## src/rtl/alu_seq.sv

```systemverilog
// Sequential multi-cycle ALU: single-cycle logic/arithmetic ops, bit-serial rotate, optional shift-add multiply.
// Define ALU_SEQ_MUL_EN to build the iterative multiplier (op 1001); otherwise 1001 is a NOP and result_hi is 0.
module alu_seq #(
    parameter int WIDTH = 16,
    parameter int SHW   = $clog2(WIDTH)
) (
    input  logic             clk,
    input  logic             rst_n,
    input  logic             start,
    input  logic [3:0]       op_select,
    input  logic [WIDTH-1:0] AC,
    input  logic [WIDTH-1:0] DR,
    input  logic             E,
    output logic [WIDTH-1:0] result,
    output logic [WIDTH-1:0] result_hi,
    output logic             CO,
    output logic             OVF,
    output logic             N,
    output logic             Z,
    output logic             busy,
    output logic             done
);

    localparam int CW   = $clog2(WIDTH + 1);
    localparam int CNTW = (SHW > CW) ? SHW : CW;

    localparam logic [3:0] OP_ADD = 4'b0001;
    localparam logic [3:0] OP_AND = 4'b0010;
    localparam logic [3:0] OP_TRF = 4'b0011;
    localparam logic [3:0] OP_CMP = 4'b0100;
    localparam logic [3:0] OP_SHR = 4'b0101;
    localparam logic [3:0] OP_SHL = 4'b0110;
    localparam logic [3:0] OP_SUB = 4'b0111;
    localparam logic [3:0] OP_ROR = 4'b1000;
`ifdef ALU_SEQ_MUL_EN
    localparam logic [3:0] OP_MUL = 4'b1001;
`endif

    typedef enum logic [1:0] {IDLE, RUN, FIN} state_t;

    state_t            state_reg, state_next;
    logic [3:0]        op_reg;
    logic [WIDTH-1:0]  ac_reg, dr_reg, work_reg;
    logic              e_reg;
    logic [CNTW-1:0]   cnt_reg;
    logic [WIDTH-1:0]  result_reg;
    logic              co_reg, ovf_reg, n_reg, z_reg;

    logic              finish, upd;
    logic [WIDTH-1:0]  res_val;
    logic              co_val, ovf_val;
    logic [WIDTH:0]    add_sum, sub_sum;
    logic [WIDTH-1:0]  rot1;

    assign add_sum = {1'b0, ac_reg} + {1'b0, dr_reg} + {{WIDTH{1'b0}}, e_reg};
    assign sub_sum = {1'b0, ac_reg} + {1'b0, ~dr_reg} + {{WIDTH{1'b0}}, 1'b1};
    assign rot1    = {work_reg[0], work_reg[WIDTH-1:1]};

`ifdef ALU_SEQ_MUL_EN
    // work_reg is the running high half; mlo_reg shifts the multiplier out and the low product in
    logic [WIDTH-1:0] hi_reg, hi_val, mlo_reg;
    logic [WIDTH:0]   mul_sum;
    logic [WIDTH-1:0] mul_hi_step, mul_lo_step;

    assign mul_sum     = {1'b0, work_reg} + (mlo_reg[0] ? {1'b0, ac_reg} : {(WIDTH+1){1'b0}});
    assign mul_hi_step = mul_sum[WIDTH:1];
    assign mul_lo_step = {mul_sum[0], mlo_reg[WIDTH-1:1]};
    assign result_hi   = hi_reg;
`else
    assign result_hi   = '0;
`endif

    assign result = result_reg;
    assign CO     = co_reg;
    assign OVF    = ovf_reg;
    assign N      = n_reg;
    assign Z      = z_reg;

    always_ff @(posedge clk or negedge rst_n) begin
        if (!rst_n) state_reg <= IDLE;
        else        state_reg <= state_next;
    end

    always_comb begin
        state_next = state_reg;
        busy       = 1'b0;
        done       = 1'b0;
        finish     = 1'b1;
        if (op_reg == OP_ROR) finish = (cnt_reg <= CNTW'(1));
`ifdef ALU_SEQ_MUL_EN
        if (op_reg == OP_MUL) finish = (cnt_reg == CNTW'(1));
`endif
        case (state_reg)
            IDLE: if (start) state_next = RUN;
            RUN: begin
                busy = 1'b1;
                if (finish) state_next = FIN;
            end
            FIN: begin
                busy       = 1'b1;
                done       = 1'b1;
                state_next = IDLE;
            end
            default: state_next = IDLE;
        endcase
    end

    always_comb begin
        upd     = 1'b1;
        res_val = result_reg;
        co_val  = co_reg;
        ovf_val = 1'b0;
`ifdef ALU_SEQ_MUL_EN
        hi_val  = '0;
`endif
        case (op_reg)
            OP_ADD: begin
                res_val = add_sum[WIDTH-1:0];
                co_val  = add_sum[WIDTH];
                ovf_val = (ac_reg[WIDTH-1] == dr_reg[WIDTH-1]) && (add_sum[WIDTH-1] != ac_reg[WIDTH-1]);
            end
            OP_AND: res_val = ac_reg & dr_reg;
            OP_TRF: res_val = dr_reg;
            OP_CMP: res_val = ~ac_reg;
            OP_SHR: begin
                res_val = {e_reg, ac_reg[WIDTH-1:1]};
                co_val  = ac_reg[0];
            end
            OP_SHL: begin
                res_val = {ac_reg[WIDTH-2:0], e_reg};
                co_val  = ac_reg[WIDTH-1];
            end
            OP_SUB: begin
                res_val = sub_sum[WIDTH-1:0];
                co_val  = sub_sum[WIDTH];
                ovf_val = (ac_reg[WIDTH-1] != dr_reg[WIDTH-1]) && (sub_sum[WIDTH-1] != ac_reg[WIDTH-1]);
            end
            // a zero count finishes without rotating
            OP_ROR: res_val = (cnt_reg == '0) ? work_reg : rot1;
`ifdef ALU_SEQ_MUL_EN
            OP_MUL: begin
                res_val = mul_lo_step;
                hi_val  = mul_hi_step;
                co_val  = |mul_hi_step;
            end
`endif
            default: upd = 1'b0;
        endcase
    end

    always_ff @(posedge clk or negedge rst_n) begin
        if (!rst_n) begin
            op_reg     <= '0;
            ac_reg     <= '0;
            dr_reg     <= '0;
            e_reg      <= 1'b0;
            work_reg   <= '0;
            cnt_reg    <= '0;
            result_reg <= '0;
            co_reg     <= 1'b0;
            ovf_reg    <= 1'b0;
            n_reg      <= 1'b0;
            z_reg      <= 1'b0;
`ifdef ALU_SEQ_MUL_EN
            hi_reg     <= '0;
            mlo_reg    <= '0;
`endif
        end else if (state_reg == IDLE && start) begin
            op_reg   <= op_select;
            ac_reg   <= AC;
            dr_reg   <= DR;
            e_reg    <= E;
            work_reg <= AC;
            cnt_reg  <= CNTW'(DR[SHW-1:0]);
`ifdef ALU_SEQ_MUL_EN
            mlo_reg  <= DR;
            if (op_select == OP_MUL) begin
                work_reg <= '0;
                cnt_reg  <= CNTW'(WIDTH);
            end
`endif
        end else if (state_reg == RUN) begin
            if (!finish) begin
                cnt_reg <= cnt_reg - CNTW'(1);
                if (op_reg == OP_ROR) work_reg <= rot1;
`ifdef ALU_SEQ_MUL_EN
                if (op_reg == OP_MUL) begin
                    work_reg <= mul_hi_step;
                    mlo_reg  <= mul_lo_step;
                end
`endif
            end else if (upd) begin
                result_reg <= res_val;
                co_reg     <= co_val;
                ovf_reg    <= ovf_val;
                n_reg      <= res_val[WIDTH-1];
                z_reg      <= (res_val == '0);
`ifdef ALU_SEQ_MUL_EN
                hi_reg     <= hi_val;
`endif
            end
        end
    end

endmodule

```

## config.mk

```make
export PLATFORM = asap7
export DESIGN_NAME = alu_seq
export DESIGN_NICKNAME = d
export VERILOG_FILES = /design/src/rtl/alu_seq.sv
export SDC_FILE = /design/constraint.sdc
export NUM_CORES = 1
export LEC_CHECK = 0
export ABC_AREA = 1
export ABC_CLOCK_PERIOD_IN_PS = 390
export BUFFER_PORTS_ARGS = -buffer_cell BUFx4_ASAP7_75t_R
export CORE_ASPECT_RATIO = 0.9
export CORE_MARGIN = 1.5
export CORE_UTILIZATION = 35
export CORNER = BC
export DETAILED_ROUTE_END_ITERATION = 8
export PLACE_DENSITY_LB_ADDON = 0.12
export SYNTH_ARGS = -nofsm -noshare
export SYNTH_HDL_FRONTEND = slang
export SYNTH_SLANG_ARGS = --single-unit
export TNS_END_PERCENT = 100
```

## constraint.sdc

```tcl
# times in ps, capacitances in fF
create_clock -name clk -period 390 [get_ports clk]
set_input_delay 39 -clock clk [delete_from_list [all_inputs] [get_ports clk]]
set_output_delay 39 -clock clk [all_outputs]
set_load 1 [all_outputs]
```

## asap7_excerpts/config.mk

```make
# Some lines of asap7/config.mk
# A value set with ?= is a default, which the design's own settings replace.
export DONT_USE_CELLS          = *x1p*_ASAP7* *xp*_ASAP7*
export DONT_USE_CELLS          += SDF* ICG*
export MIN_ROUTING_LAYER       ?= M2
export MIN_CLK_ROUTING_LAYER   ?= M4
export MAX_ROUTING_LAYER       ?= M7
```

## asap7_excerpts/tech.lef

```lef
# Some lines of asap7/lef/asap7_tech_1x_201209.lef
LAYER M1
  TYPE ROUTING ;
  DIRECTION VERTICAL ;
  PITCH 0.036 ;
  WIDTH 0.018 ;
END M1
LAYER M2
  TYPE ROUTING ;
  DIRECTION HORIZONTAL ;
  WIDTH 0.018 ;
  PITCH 0.045 0.036 ;
END M2
LAYER M3
  TYPE ROUTING ;
  DIRECTION VERTICAL ;
  PITCH 0.036 ;
  WIDTH 0.018 ;
END M3
LAYER M4
  TYPE ROUTING ;
  DIRECTION HORIZONTAL ;
  PITCH 0.048 ;
  WIDTH 0.024 ;
END M4
LAYER M5
  TYPE ROUTING ;
  DIRECTION VERTICAL ;
  PITCH 0.048 ;
  WIDTH 0.024 ;
END M5
LAYER M6
  TYPE ROUTING ;
  DIRECTION HORIZONTAL ;
  PITCH 0.064 ;
  WIDTH 0.032 ;
END M6
LAYER M7
  TYPE ROUTING ;
  DIRECTION VERTICAL ;
  PITCH 0.064 ;
  WIDTH 0.032 ;
  TYPE ROUTING ;
  DIRECTION VERTICAL ;
END M7
# Some lines of asap7/lef/asap7sc7p5t_28_R_1x_220121a.lef
SITE asap7sc7p5t
  CLASS CORE ;
  SIZE 0.054 BY 0.270 ;
END asap7sc7p5t
```

## asap7_excerpts/setRC.tcl

```tcl
# Some lines of asap7/setRC.tcl
# kohm/um and fF/um, for estimates until the routed wires are extracted.
set_layer_rc -layer M2 -resistance 4.62311E-02 -capacitance 1.84542E-01
set_layer_rc -layer M3 -resistance 3.63251E-02 -capacitance 1.53955E-01
set_layer_rc -layer M4 -resistance 2.03083E-02 -capacitance 1.89434E-01
set_layer_rc -layer M5 -resistance 1.93005E-02 -capacitance 1.71593E-01
set_layer_rc -layer M6 -resistance 1.18619E-02 -capacitance 1.76146E-01
set_layer_rc -layer M7 -resistance 1.25311E-02 -capacitance 1.47030E-01
set_wire_rc -signal -resistance 3.23151E-02 -capacitance 1.73323E-01
set_wire_rc -clock -resistance 5.13971E-02 -capacitance 1.44549E-01
```

## asap7_excerpts/cells.lib

```liberty
/* An excerpt, not the whole library; the values are those that the flow read. It holds, for a
   selection of cell families, the type with the most instances after synthesis of the first run. It
   also covers part of the worst setup path after synthesis of the first run. Delay tables are given
   for some arcs of that path, cut to the rows and columns near its slews and loads. Of an arc's
   conditions, only those that set its delay on the path are kept. All files have the units and
   conditions of the first. Everything else is left out. */
/* asap7/lib/NLDM/asap7sc7p5t_AO_RVT_FF_nldm_211120.lib.gz */
library (asap7sc7p5t_AO_RVT_FF_nldm_211120) {
  delay_model : table_lookup;
  capacitive_load_unit (1,ff);
  leakage_power_unit : "1pW";
  time_unit : "1ps";
  voltage_unit : "1V";
  nom_temperature : 0;
  nom_voltage : 0.77;
  operating_conditions (PVT_0P77V_0C) {
    process : 1;
    temperature : 0;
    voltage : 0.77;
  }
  lu_table_template (delay_template_7x7_x1) {
    variable_1 : input_net_transition;
    variable_2 : total_output_net_capacitance;
  }
  cell (AO21x1_ASAP7_75t_R) {
    area : 0.08748;
    leakage_power () {
      value : 82.0151;
    }
    pin (Y) {
      direction : output;
      function : "(A1 * A2) + (B)";
      max_capacitance : 46.08;
    }
    pin (A1) {
      direction : input;
      capacitance : 0.620008;
      rise_capacitance : 0.620008;
      fall_capacitance : 0.611597;
    }
    pin (A2) {
      direction : input;
      capacitance : 0.634173;
      rise_capacitance : 0.634173;
      fall_capacitance : 0.634001;
    }
    pin (B) {
      direction : input;
      capacitance : 0.634463;
      rise_capacitance : 0.626818;
      fall_capacitance : 0.634463;
    }
  }
  cell (AOI21x1_ASAP7_75t_R) {
    area : 0.11664;
    pin (Y) {
      direction : output;
      function : "(!A1 * !B) + (!A2 * !B)";
      max_capacitance : 23.04;
      timing () {
        related_pin : "A1";
        timing_sense : negative_unate;
        timing_type : combinational;
        cell_rise (delay_template_7x7_x1) {
          index_1 ("10, 20");
          index_2 ("1.44, 2.88, 5.76");
          values ( \
            "10.0689, 13.8955, 21.3279", \
            "11.8893, 16.1288, 23.6446" \
          );
        }
      }
    }
    pin (A1) {
      direction : input;
      capacitance : 1.23979;
      rise_capacitance : 1.22328;
      fall_capacitance : 1.23979;
    }
    pin (A2) {
      direction : input;
      capacitance : 1.08977;
      rise_capacitance : 1.08884;
      fall_capacitance : 1.08977;
    }
    pin (B) {
      direction : input;
      capacitance : 1.24162;
      rise_capacitance : 1.24162;
      fall_capacitance : 1.23913;
    }
  }
}
/* asap7/lib/NLDM/asap7sc7p5t_INVBUF_RVT_FF_nldm_220122.lib.gz */
library (asap7sc7p5t_INVBUF_RVT_FF_nldm_211120) {
  lu_table_template (delay_template_7x7_x1) {
    variable_1 : input_net_transition;
    variable_2 : total_output_net_capacitance;
  }
  cell (INVx1_ASAP7_75t_R) {
    area : 0.04374;
    leakage_power () {
      value : 32.6162;
    }
    pin (Y) {
      direction : output;
      function : "!A";
      max_capacitance : 46.08;
      timing () {
        related_pin : "A";
        timing_sense : negative_unate;
        timing_type : combinational;
        cell_fall (delay_template_7x7_x1) {
          index_1 ("20, 40");
          index_2 ("0.72, 1.44, 2.88, 5.76");
          values ( \
            "7.4414, 10.1602, 14.3589, 21.2492", \
            "9.35102, 13.0167, 18.6943, 27.2499" \
          );
        }
      }
    }
    pin (A) {
      direction : input;
      capacitance : 0.683716;
      rise_capacitance : 0.683678;
      fall_capacitance : 0.683716;
    }
  }
}
/* asap7/lib/NLDM/asap7sc7p5t_OA_RVT_FF_nldm_211120.lib.gz */
library (asap7sc7p5t_OA_RVT_FF_nldm_211120) {
  lu_table_template (delay_template_7x7_x1) {
    variable_1 : input_net_transition;
    variable_2 : total_output_net_capacitance;
  }
  cell (OAI22x1_ASAP7_75t_R) {
    area : 0.1458;
    pin (Y) {
      direction : output;
      function : "(!A1 * !A2) + (!B1 * !B2)";
      max_capacitance : 46.08;
      timing () {
        related_pin : "B2";
        timing_sense : negative_unate;
        timing_type : combinational;
        when : "(A1 * A2 * !B1)";
        cell_rise (delay_template_7x7_x1) {
          index_1 ("20, 40");
          index_2 ("0.72, 1.44");
          values ( \
            "13.3828, 15.5821", \
            "17.3415, 20.1724" \
          );
        }
      }
    }
    pin (A1) {
      direction : input;
      capacitance : 1.19764;
      rise_capacitance : 1.18129;
      fall_capacitance : 1.19764;
    }
    pin (A2) {
      direction : input;
      capacitance : 1.33519;
      rise_capacitance : 1.33519;
      fall_capacitance : 1.33423;
    }
    pin (B1) {
      direction : input;
      capacitance : 1.10439;
      rise_capacitance : 1.10301;
      fall_capacitance : 1.10439;
    }
    pin (B2) {
      direction : input;
      capacitance : 1.24926;
      rise_capacitance : 1.24926;
      fall_capacitance : 1.23281;
    }
  }
}
/* asap7/lib/NLDM/asap7sc7p5t_SIMPLE_RVT_FF_nldm_211120.lib.gz */
library (asap7sc7p5t_SIMPLE_RVT_FF_nldm_250407) {
  lu_table_template (delay_template_7x7) {
    variable_1 : input_net_transition;
    variable_2 : total_output_net_capacitance;
  }
  cell (NAND2x1_ASAP7_75t_R) {
    area : 0.08748;
    cell_leakage_power : 73.0228;
    leakage_power () {
      value : 73.0228;
    }
    pin (Y) {
      direction : output;
      function : "(!A) + (!B)";
      max_capacitance : 46.08;
    }
    pin (A) {
      direction : input;
      capacitance : 1.07898;
      rise_capacitance : 1.07898;
      fall_capacitance : 1.04531;
    }
    pin (B) {
      direction : input;
      capacitance : 1.08055;
      rise_capacitance : 1.07894;
      fall_capacitance : 1.08055;
    }
  }
  cell (NAND3x1_ASAP7_75t_R) {
    area : 0.16038;
    pin (Y) {
      direction : output;
      function : "(!A) + (!B) + (!C)";
      max_capacitance : 46.08;
      timing () {
        related_pin : "A";
        timing_sense : negative_unate;
        timing_type : combinational;
        cell_rise (delay_template_7x7) {
          index_1 ("10, 20");
          index_2 ("0.72, 1.44, 2.88");
          values ( \
            "8.72899, 10.8343, 14.9172", \
            "11.1919, 13.8669, 18.2093" \
          );
        }
      }
    }
    pin (A) {
      direction : input;
      capacitance : 1.42068;
      rise_capacitance : 1.41627;
      fall_capacitance : 1.42068;
    }
    pin (B) {
      direction : input;
      capacitance : 1.38196;
      rise_capacitance : 1.38196;
      fall_capacitance : 1.33708;
    }
    pin (C) {
      direction : input;
      capacitance : 1.33341;
      rise_capacitance : 1.33341;
      fall_capacitance : 1.28371;
    }
  }
  cell (NOR2x1_ASAP7_75t_R) {
    area : 0.08748;
    cell_leakage_power : 45.8729;
    leakage_power () {
      value : 45.8729;
    }
    pin (Y) {
      direction : output;
      function : "(!A * !B)";
      max_capacitance : 46.08;
    }
    pin (A) {
      direction : input;
      capacitance : 1.08944;
      rise_capacitance : 1.05275;
      fall_capacitance : 1.08944;
    }
    pin (B) {
      direction : input;
      capacitance : 1.10419;
      rise_capacitance : 1.10419;
      fall_capacitance : 1.10223;
    }
  }
  cell (NOR2x2_ASAP7_75t_R) {
    area : 0.1458;
    pin (Y) {
      direction : output;
      function : "(!A * !B)";
      max_capacitance : 92.16;
      timing () {
        related_pin : "A";
        timing_sense : negative_unate;
        timing_type : combinational;
        cell_fall (delay_template_7x7) {
          index_1 ("10, 20");
          index_2 ("1.44, 2.88");
          values ( \
            "8.44666, 10.2645", \
            "10.7156, 13.02" \
          );
        }
      }
    }
    pin (A) {
      direction : input;
      capacitance : 2.10831;
      rise_capacitance : 2.03878;
      fall_capacitance : 2.10831;
    }
    pin (B) {
      direction : input;
      capacitance : 2.22658;
      rise_capacitance : 2.22658;
      fall_capacitance : 2.22236;
    }
  }
}
/* asap7/lib/NLDM/asap7sc7p5t_SEQ_RVT_FF_nldm_220123.lib */
library (asap7sc7p5t_SEQ_RVT_FF_nldm_220123) {
  cell (DFFASRHQNx1_ASAP7_75t_R) {
    area : 0.37908;
    leakage_power () {
      value : 190.671;
    }
    pin (QN) {
      direction : output;
      function : "IQN";
      max_capacitance : 46.08;
    }
    pin (CLK) {
      direction : input;
      capacitance : 0.503152;
      rise_capacitance : 0.503152;
      fall_capacitance : 0.502958;
    }
    pin (D) {
      direction : input;
      capacitance : 0.623429;
      rise_capacitance : 0.623429;
      fall_capacitance : 0.620511;
    }
    pin (RESETN) {
      direction : input;
      capacitance : 0.802909;
      rise_capacitance : 0.802909;
      fall_capacitance : 0.800303;
    }
    pin (SETN) {
      direction : input;
      capacitance : 1.16446;
      rise_capacitance : 1.16211;
      fall_capacitance : 1.16446;
    }
    ff (IQN,IQNN) {
      clear : "!SETN";
      clocked_on : "CLK";
      next_state : "!D";
      preset : "!RESETN";
    }
  }
}
```

; The excerpt's cells in the synthesized netlist of the first run
[synth_cells_by_type]
columns = cell_type, count, total_area_um2
row1 = NOR2x1, 135, 11.810
row2 = INVx1, 104, 4.549
row3 = NAND2x1, 101, 8.835
row4 = AO21x1, 92, 8.048
row5 = DFFASRHQNx1, 79, 29.947
row6 = AOI21x1, 56, 6.532
row7 = NAND3x1, 27, 4.330
row8 = OAI22x1, 8, 1.166
row9 = NOR2x2, 5, 0.729
row10 = other types (32), 287, 32.543
row11 = all cells, 894, 108.490

; Slew, load and delay along the worst setup path after synthesis of the first run
; OpenSTA, ideal clock, no wires.
[synth_launch]
path_kind = register -> register
launch_clk_at_ps = 0.0
[synth_path_arcs]
columns = cell_type, pins, edges, in_slew_ps, fanout, load_cap_fF, arc_delay_ps, t_out_ps
row1 = DFFASRHQNx1, CLK to QN, rise to rise, 0.0, 4, 4.15, 49.0, 49.0
row2 = INVx1, A to Y, rise to fall, 34.7, 4, 5.23, 24.2, 73.2
row3 = FAx1, B to CON, fall to rise, 31.9, 2, 2.06, 30.1, 103.3
row4 = OAI21x1, B to Y, rise to fall, 41.8, 1, 1.24, 14.2, 117.5
row5 = AOI21x1, A1 to Y, fall to rise, 17.2, 3, 2.68, 14.9, 132.4
row6 = INVx1, A to Y, rise to fall, 25.0, 1, 1.08, 9.4, 141.8
row7 = NAND2x1, B to Y, fall to rise, 11.3, 2, 2.50, 13.2, 155.0
row8 = NAND2x1, B to Y, rise to fall, 20.8, 2, 1.69, 10.7, 165.8
row9 = AO21x1, A1 to Y, fall to fall, 14.0, 3, 2.79, 22.6, 188.4
row10 = AOI21x1, A2 to Y, fall to rise, 16.9, 2, 2.56, 15.1, 203.6
row11 = INVx2, A to Y, rise to fall, 21.2, 2, 2.27, 8.8, 212.4
row12 = FAx1, CI to SN, fall to fall, 10.5, 1, 1.23, 34.3, 246.7
row13 = OAI22x1, B2 to Y, fall to rise, 31.3, 1, 1.10, 17.0, 263.7
row14 = NOR2x1, B to Y, rise to fall, 21.6, 1, 1.05, 10.2, 273.9
row15 = NAND2x1, A to Y, fall to rise, 13.1, 1, 2.04, 14.1, 288.0
row16 = NOR2x2, A to Y, rise to fall, 18.3, 2, 2.32, 11.7, 299.6
row17 = NAND2x1, B to Y, fall to rise, 12.7, 1, 1.05, 9.5, 309.1
row18 = NOR2x1, A to Y, rise to fall, 13.7, 1, 1.28, 10.9, 320.0
row19 = NAND3x1, C to Y, fall to rise, 12.2, 1, 1.10, 14.4, 334.3
row20 = NOR2x1, B to Y, rise to fall, 17.3, 1, 1.42, 10.7, 345.1
row21 = NAND3x1, A to Y, fall to rise, 14.3, 1, 1.08, 10.9, 356.0
row22 = OAI21x1, A2 to Y, rise to fall, 18.0, 1, 0.62, 7.9, 363.9
[synth_capture]
arrival_time_ps = 363.9
required_ps = 383.9
path_slack_ps = 20.1

==> results of run 1 <==
==> routing by layer <==
metal  vias to the layer above  GRT usage  part of all wire
M1                        3093          -                 -
M2                        4724     0.2364              0.45
M3                         438     0.1563              0.43
M4                          62    0.02667             0.093
M5                           0    0.01606             0.025
M6                           0          0                 0
M7                           -          0                 0
==> area by class of cell <==
| type | count | share of cell area |
|---|---|---|
| sequential | 79 | 0.2435 |
| clock inverter | 2 | 0.001185 |
| tap | 122 | 0.02892 |
| inverter | 114 | 0.04208 |
| multi-input combinational | 643 | 0.5610 |
| clock buffer | 14 | 0.01339 |
| timing repair buffer | 97 | 0.07621 |
| tie | 95 | 0.03378 |
==> critical path, cell delays in order (launching register included) <==
cell         delay [ps]
DFFASRHQNx1          50
INVx1                14
FAx1                 26
OAI21x1              15
AOI21x1              17
INVx1                10
NAND2x1              14
NAND2x1              11
AO21x1               24
AOI21x1              17
INVx2                 9
FAx1                 37
OAI22x1              18
NOR2x1               12
NAND2x1              15
NOR2x2               12
NAND2x1              10
NOR2x1               11
NAND3x1              15
NOR2x1               11
NAND3x1              12
OAI21x1               8
==> report_power, final <==
group | internal (W) | total, W | leakage [nW] | switching, W
clock | 0.000104 | 0.000217 | 1.40 | 0.000112
combinational | 0.00108 | 0.00277 | 55.8 | 0.00168
sequential | 0.000494 | 0.000655 | 8.96 | 0.000161
total | 0.00168 | 0.00364 | 66.1 | 0.00196
==> placed cells by master, fill, tap and decap left out, types with 3 or more instances in the layout <==
cell / instances
OAI21x1: 45
AND2x2: 40
BUFx3: 36
NAND3x1: 27
NOR3x1: 7
AOI21x1: 56
NOR2x1: 135
BUFx4: 70
OA21x2: 18
TIELOx1: 16
TIEHIx1: 79
AND3x1: 10
OR2x2: 6
XOR2x2: 17
OAI22x1: 8
INVx3: 3
NOR2x2: 5
INVx2: 8
INVx1: 104
AOI211x1: 4
AO221x1: 18
XNOR2x2: 13
FAx1: 5
DFFASRHQNx1: 79
AO21x1: 92
NAND2x1: 101
AOI22x1: 16
NAND2x2: 3
==> kinds of logic (layout without fill, tap and decap cells) <==
logic type                 count (synthesis)  count (layout)  share of synthesized area
DFF                                       79              79                     0.2760
other                                      2              95                  0.0008063
buffers and inverters                    170             227                    0.08722
xor gates and xnor gates                  30              30                    0.04435
adders and majority gates                  7               7                    0.01183
AOI/OAI and AO/OA                        264             264                     0.2719
and+or+nand+nor                          342             342                     0.3079
==> stage by stage <==
step	util	setup TNS [ps]
after floorplan	-	0
after global placement	0.3968	0
after detailed placement	0.3968	0
after CTS	0.4027	0
after global routing	0.4032	-0.1611
final	0.4032	0
==> path summary, 6_finish.rpt <==
check                                start      endpoint  cells past startpoint
worst min register to register  result[15]    result[15]                      1
worst max-delay path                 e_reg             Z                     21
worst max register to register       e_reg             Z                     21
max in group asynchronous            rst_n    dr_reg[13]                      1
min in group asynchronous            rst_n  state_reg[0]                      1
worst min-delay path                 DR[6]     dr_reg[6]                      2
==> results.py, run 1 <==
metrics = {
    "logic_synthesis": {
        "synth_top_area_cell": "DFFASRHQNx1",
        "avgSynthCellArea_um2": 0.1214,
        "synthArstFlopShare": 1.000,
        "synth.most_common_cell": "NOR2x1",
        "netlist.area_leader.share": 0.2760,
        "synthDistinctLibCells": 41,
        "synth-seq-cells": 79,
        "ys_warn_count": 1,
        "yosys-top-cells-area": "DFFASRHQNx1 (28%), NOR2x1 (11%), NAND2x1 (8.1%), AO21x1 (7.4%), AOI21x1 (6.0%)",
        "synth_commonest_cells": "NOR2x1 (135), INVx1 (104), NAND2x1 (101)",
        "yosys_most_used_dff": "DFFASRHQNx1",
        "ys_seq_area_frac": 0.2760,
        "syn_area_um2": 108.5,
        "synthesis.instances": 894,
    },
    "finish": {
        "syn_to_final_growth_pct": 13.38,
        "drive_above_1_share": 0.2232,
        "antennaDiodeCount": 0,
        "multiInputGateArea_um2": 69.01,
        "stdcell_area_um2": 123.0,
        "fillers": 1678,
        "nets": 1084,
        "layout.cells.non_filler": 1166,
        "register_area_um2": 29.95,
    },
    "power_and_ir_drop": {
        "power_leakage_nw": 66.14,
        "finalPower_w": 0.003639,
        "power.density_nw_per_um2": 29580,
        "peakVddDrop_v": 0.005311,
    },
    "route": {
        "antenna_left": 0,
        "dr.pass1.iters": 4,
        "wl_um": 3100,
        "dr_wl_m3_um": 1342,
        "wl_m4_um": 288,
        "vias": 8317,
        "wl_per_cell_um": 2.659,
        "wl_m2_um": 1391,
        "drc": 0,
        "initialDrtViolationCount": 137,
        "routed_via_density": 7.133,
    },
    "die": {
        "initial_core_util": 0.3556,
        "rows": 61,
        "die_area_um2": 424.7,
        "die_x_um": 21.56,
        "core_um2": 305.1,
        "io_pins": 78,
        "die_height_um": 19.70,
    },
    "cts": {
        "ctsHtreeMaxLevel": 3,
        "cts_buffers": 9,
        "cts_root_buf": "BUFx4",
        "cts_num_sinks": 79,
        "clockBufferDepth": 2,
        "clk_latency_ps": 50,
        "ctsHoldBuffers": 0,
        "clk_pin_slew_ps": 20,
        "cts_resized": 0,
        "cts_tree": "done",
        "cts_setup_buffers": 0,
    },
    "worst_setup_path": {
        "start_kind": "flop",
        "critPathKind": "reg -> reg",
        "cp.arrival_ps": 418,
        "critPathCaptureType": "flop",
        "reg2reg_slack_ps": 16,
        "critPathMaxFanout": 3,
        "cp.required_ps": 434,
    },
    "hold_path": {
        "hold_path.class": "in -> reg",
    },
    "placement": {
        "place_congestion": 0.6073,
        "place_inst": 1148,
        "io_buffers": 61,
        "placedInstanceArea_um2": 121.0,
        "dp_slack_ps": 16.99,
        "hpwl_um": 2524,
    },
    "timing": {
        "hold_violations": 0,
        "worst_slew_pin_slew_ps": 204.3,
        "clock.fmax_mhz": 2673,
        "clock_skew_ps": 3.795,
        "whs_ps": 5.261,
        "period_needed_ps": 374.1,
        "drv_slew": 0,
        "slew_headroom": 0.3614,
        "finalCritPeriodShare": 0.9593,
        "worst_slack_ps": 15.87,
        "final-setup-viol-count": 0,
    },
    "grt": {
        "grt.total_usage": 0.08863,
        "overflow": 0,
        "grt_pass1_wl_um": 4526,
        "grt_pass1_vias": 7233,
        "grt_max_degree": 80,
    },
    "status": {
        "status": "finished, final reports clean",
    },
    "flow_run": {
        "maxCapViolations": 0,
    },
}
Power figures use the tool's default switching activity.
==> run 2, diff against run 1 <==
- CELL_PAD_IN_SITES_DETAIL_PLACEMENT: default -> 1
- CELL_PAD_IN_SITES_GLOBAL_PLACEMENT: default -> 2
- MAX_ROUTING_LAYER: default -> M5
==> run 2 against run 1 <==
Net effect: die area unchanged; largest power group unchanged; sequential power up 0.8%; power up 1.4%; critical path depth unchanged; clock power about the same; count of clock-buffer cells in the layout down 2; via count up 1.3%.
==> results.py, run 2 (synthesized netlist as in run 1, its figures left out) <==
metrics = {
    "status": {
        "status": "finished, final reports clean",
    },
    "grt": {
        "grt_max_degree": 80,
        "overflow": 0,
        "grt_pass1_vias": 7582,
        "grt.total_usage": 0.1250,
        "grt_pass1_wl_um": 4837,
    },
    "timing": {
        "clock.fmax_mhz": 2683,
        "slew_headroom": 0.3970,
        "hold_violations": 0,
        "tns_ps": 0,
        "worst_slew_pin_slew_ps": 192.9,
        "period_needed_ps": 372.8,
        "drv_slew": 0,
        "final-setup-viol-count": 0,
        "finalCritPeriodShare": 0.9558,
        "clock_skew_ps": 3.146,
        "whs_ps": 4.406,
        "worst_slack_ps": 17.23,
    },
    "hold_path": {
        "hold_path.class": "in -> reg",
        "holdPathStages": 2,
        "holdCritStartpoint": "DR[12]",
        "min_to": "dr_reg[12]",
    },
    "flow_run": {
        "maxCapViolations": 0,
    },
    "cts": {
        "cts_num_sinks": 79,
        "cts_resized": 0,
        "clk_latency_ps": 51,
        "cts_buffers": 9,
        "cts_tree": "done",
        "cts_root_buf": "BUFx4",
        "clockBufferDepth": 2,
        "clk_pin_slew_ps": 19,
        "ctsHtreeMaxLevel": 3,
    },
    "finish": {
        "mostFrequentLayoutCells": "NOR2x1 (135), INVx1 (104), NAND2x1 (101), AO21x1 (92)",
        "layout.cells.non_filler": 1174,
        "stdcell_area_um2": 123.7,
        "syn_to_final_growth_pct": 14.06,
        "mostFrequentLayoutCell": "NOR2x1",
        "nets": 1094,
        "fillers": 2008,
        "drive_above_1_share": 0.2291,
        "antennaDiodeCount": 0,
    },
    "power_and_ir_drop": {
        "peakVddDrop_v": 0.005795,
        "internal_power_w": 0.001692,
        "p_seq_frac": 0.179,
        "comb_power_share": 0.762,
        "p_clk_frac": 0.059,
        "power.density_nw_per_um2": 29830,
        "power_leakage_nw": 66.64,
        "p_sw_w": 0.001999,
        "swShare": 0.5416,
    },
    "worst_setup_path": {
        "critPathCaptureType": "flop",
        "cp.required_ps": 436,
        "start_kind": "flop",
        "crit_start": "ac_reg[6]",
        "r2r_cells": 21,
        "cp.arrival_ps": 419,
        "r2r_start": "ac_reg[6]",
        "critPathMaxFanout": 5,
        "worst_r2r_endpoint": "Z",
        "critPathKind": "reg -> reg",
        "reg2reg_slack_ps": 17,
    },
    "die": {
        "initial_core_util": 0.3556,
        "die_x_um": 21.56,
        "io_pins": 78,
        "die_height_um": 19.70,
        "rows": 61,
        "die_area_um2": 424.7,
        "core_um2": 305.1,
    },
    "placement": {
        "hpwl_um": 2707,
        "placedInstanceArea_um2": 121.1,
        "dp_slack_ps": 17.50,
        "io_buffers": 61,
        "place_inst": 1148,
        "place_congestion": 0.6614,
    },
    "route": {
        "drc": 0,
        "dr.pass1.iters": 4,
        "routed_via_density": 7.177,
        "wl_um": 3354,
        "vias": 8426,
        "initialDrtViolationCount": 180,
        "wl_per_cell_um": 2.857,
        "antenna_left": 0,
    },
}
-- run 2: cell count changes in the layout (fill, tap and decap cells not counted), sizes merged --
| cell | previous run | this run |
|---|---|---|
| BUF | 111 | 119 |
-- run 2: routing by layer --
metal  global-route usage  wire, um  vias up
M7                      -         0        -
M6                      -         0        0
M5                0.02139        84        0
M4                0.02364       227       68
M3                 0.1737      1475      394
M2                 0.2512      1566     4853
M1                      -         -     3111
-- run 2: stage by stage --
stage,util,power [W]
after global routing,0.4056,0.003839
after detailed placement,0.3970,0.003469
after CTS,0.4026,0.003690
final,0.4056,0.003691
after global placement,0.3970,0.003468
after floorplan,-,0.002996
-- run 2: repair_timing --
| item | 4_1_cts | 5_1_grt |
|---|---|---|
| hold buffers | 0 | 9 |
| endpoints found under the hold margin | 0 | 9 |
| setup buffers | 0 | 3 |
| endpoints found under the setup margin | 0 | 1 |
-- run 2: worst max path at each step --
stage	slack, ps	cells past startpoint	to
2_1_floorplan	20	21	Z
3_3_place_gp	21	21	Z
3_5_place_dp	18	21	Z
4_1_cts	15	21	Z
5_1_grt	-0.007	21	Z
6_report	17	21	Z
-- run 2: critical path: stages, from the launching register on --
cell and delay (ps):
DFFASRHQNx1 55, XNOR2x2 37, NAND2x1 20, NOR2x1 13, NAND2x1 12, NAND2x1 13
NAND2x1 12, NAND2x1 10, AO21x1 21, INVx2 9, FAx1 36, NAND3x1 11
NAND2x1 14, NOR2x1 14, NAND3x2 13, NOR2x2 11, NAND2x1 10, NOR2x1 11
NAND3x1 14, NOR2x1 11, NAND3x1 12, OAI21x1 8
-- run 2: cell type report --
type | count | area, um2 | area share
clock inverter | 2 | 0.1604 | 0.001296
sequential | 79 | 29.95 | 0.2420
inverter | 114 | 5.176 | 0.04183
clock buffer | 12 | 1.560 | 0.01261
timing repair buffer | 107 | 10.18 | 0.08224
tie | 95 | 4.155 | 0.03358
multi-input combinational | 643 | 69.01 | 0.5577
tap | 122 | 3.558 | 0.02875
-- run 2: power by group through the flow --
stage	logic, W	clock network (W)	registers (W)
2_1_floorplan	0.00237	0	0.000625
3_5_place_dp	0.00280	0	0.000668
6_report	0.00281	0.000219	0.000660
4_1_cts	0.00281	0.000223	0.000661
5_1_grt	0.00294	0.000232	0.000672
3_3_place_gp	0.00280	0	0.000668
==> run 3, diff against run 2 <==
==> constraint.sdc (replaced) <==
# times in ps, capacitances in fF
create_clock -name clk -period 390 [get_ports clk]
set_input_delay 19.5 -clock clk [delete_from_list [all_inputs] [get_ports clk]]
set_output_delay 19.5 -clock clk [all_outputs]
set_load 1 [all_outputs]
==> run 3 against run 2 <==
Net effect: the run now ends with negative hold slack unresolved; cell count grew 4.2%; sequential power is essentially flat; critical path type unchanged; largest cell class unchanged; flip-flop and latch count is the same; hold slack lost 4.5 ps; critical endpoint unchanged.
==> results.py, run 3 (synthesized netlist as in run 1, its figures left out) <==
metrics = {
    "route": {
        "dr.pass1.iters": 4,
        "wl_um": 3372,
        "drc": 0,
        "wl_m2_um": 1554,
        "routed_via_density": 6.999,
        "wl_m4_um": 241,
        "dr_wl_m3_um": 1479,
        "antenna_left": 0,
        "wl_per_cell_um": 2.757,
        "vias": 8560,
        "dr.max_layer_used": "M5",
        "initialDrtViolationCount": 214,
    },
    "cts": {
        "clockBufferDepth": 2,
        "cts_resized": 0,
        "cts_buffers": 9,
        "ctsHtreeMaxLevel": 3,
        "cts_tree": "done",
        "cts_num_sinks": 79,
        "cts_root_buf": "BUFx4",
        "clk_latency_ps": 51,
        "clk_pin_slew_ps": 19,
    },
    "timing": {
        "hold_violations": 1,
        "finalCritPeriodShare": 0.9576,
        "final-setup-viol-count": 0,
        "drv_slew": 0,
        "tns_ps": 0,
        "whs_ps": -0.07030,
        "period_needed_ps": 373.5,
        "clock.fmax_mhz": 2678,
        "worst_slew_pin_slew_ps": 189.6,
        "slew_headroom": 0.4074,
        "clock_skew_ps": 3.407,
    },
    "power_and_ir_drop": {
        "power_leakage_nw": 68.78,
        "power.density_nw_per_um2": 29090,
        "peakVddDrop_v": 0.005820,
        "finalPower_w": 0.003704,
    },
    "die": {
        "die_x_um": 21.56,
        "die_height_um": 19.70,
        "core_um2": 305.1,
        "rows": 61,
        "die_area_um2": 424.7,
        "io_pins": 78,
        "initial_core_util": 0.3556,
    },
    "finish": {
        "nets": 1143,
        "syn_to_final_growth_pct": 17.35,
        "stdcell_area_um2": 127.3,
        "mostFrequentLayoutCells": "NOR2x1 (135), INVx1 (104), NAND2x1 (101), AO21x1 (92)",
        "drive_above_1_share": 0.2634,
        "mostFrequentLayoutCell": "NOR2x1",
        "antennaDiodeCount": 0,
    },
    "worst_setup_path": {
        "start_kind": "flop",
        "critPathKind": "reg -> reg",
        "r2r_cells": 21,
        "critPathCaptureType": "flop",
        "critPathMaxFanout": 5,
        "cp.arrival_ps": 420,
        "cp.required_ps": 436,
    },
    "grt": {
        "grt_pass1_wl_um": 4911,
        "grt_max_degree": 80,
        "grt_pass1_vias": 7866,
        "overflow": 0,
        "grt.total_usage": 0.1260,
    },
    "status": {
        "violations": "negative hold slack",
        "status": "complete, but fails checks",
    },
    "placement": {
        "place_congestion": 0.6614,
        "placedInstanceArea_um2": 121.1,
        "io_buffers": 61,
        "hpwl_um": 2707,
    },
    "hold_path": {
        "hold_path.class": "in -> async",
    },
    "flow_run": {
        "maxCapViolations": 0,
    },
}
==> run 3: worst paths after layout <==
path,to,slack [ps],startpoint
setup / recovery,Z,17,ac_reg[6]
hold / removal,state_reg[1],-0.07,rst_n
setup reg to reg,Z,17,ac_reg[6]
hold reg to reg,result[15],40,result[15]
max in group asynchronous,work_reg[7],338,rst_n
min in group clk,dr_reg[12],8,DR[12]
==> run 3: stage by stage <==
stage | hold slack (ps) | util | setup WS [ps] | std cells
after floorplan | 2.597 | - | 20.05 | 987
after global placement | 39.84 | 0.3970 | 21.23 | 1148
after detailed placement | 39.80 | 0.3970 | 17.50 | 1148
after CTS | 4.721 | 0.4165 | 14.85 | 1220
after global routing | 0.5045 | 0.4173 | -0.005107 | 1223
final | -0.07030 | 0.4173 | 16.53 | 1223
==> run 3: where the power goes <==
group	internal [W]	total, W	switching [W]
combinational	0.00110	0.00283	0.00172
clock	0.000104	0.000219	0.000115
sequential	0.000494	0.000660	0.000166
==> run 3: routing by layer <==
| layer | vias to the layer above | track usage |
|---|---|---|
| M1 | 3209 | - |
| M2 | 4880 | 0.2503 |
| M3 | 403 | 0.1771 |
| M4 | 68 | 0.02483 |
| M5 | 0 | 0.02139 |
| M6 | 0 | - |
| M7 | - | - |
==> run 3: final cells by class <==
| cell class | instances | area, um2 |
|---|---|---|
| clock buffers | 12 | 1.560 |
| clock inverters | 2 | 0.1604 |
| fillers | 2058 | 177.7 |
| inverters | 114 | 5.176 |
| multi-input cells | 643 | 69.01 |
| flip-flops and latches | 79 | 29.95 |
| well taps | 122 | 3.558 |
| tie cells | 95 | 4.155 |
| repair buffers | 156 | 13.75 |
==> run 3: timing repair <==
item | in CTS | in global routing
hold buffers | 58 | 0
endpoints found under the hold margin | 68 | 0
endpoints found under the setup margin | 0 | 1
setup buffers | 0 | 3
==> run 3: critical path, cell delays in order (launching register included) <==
cell and delay [ps]:
DFFASRHQNx1 56, XNOR2x2 37, NAND2x1 20, NOR2x1 13, NAND2x1 12, NAND2x1 13, NAND2x1 12, NAND2x1 10
AO21x1 21, INVx2 9, FAx1 36, NAND3x1 11, NAND2x1 14, NOR2x1 14, NAND3x2 13, NOR2x2 11
NAND2x1 10, NOR2x1 11, NAND3x1 14, NOR2x1 11, NAND3x1 12, OAI21x1 8
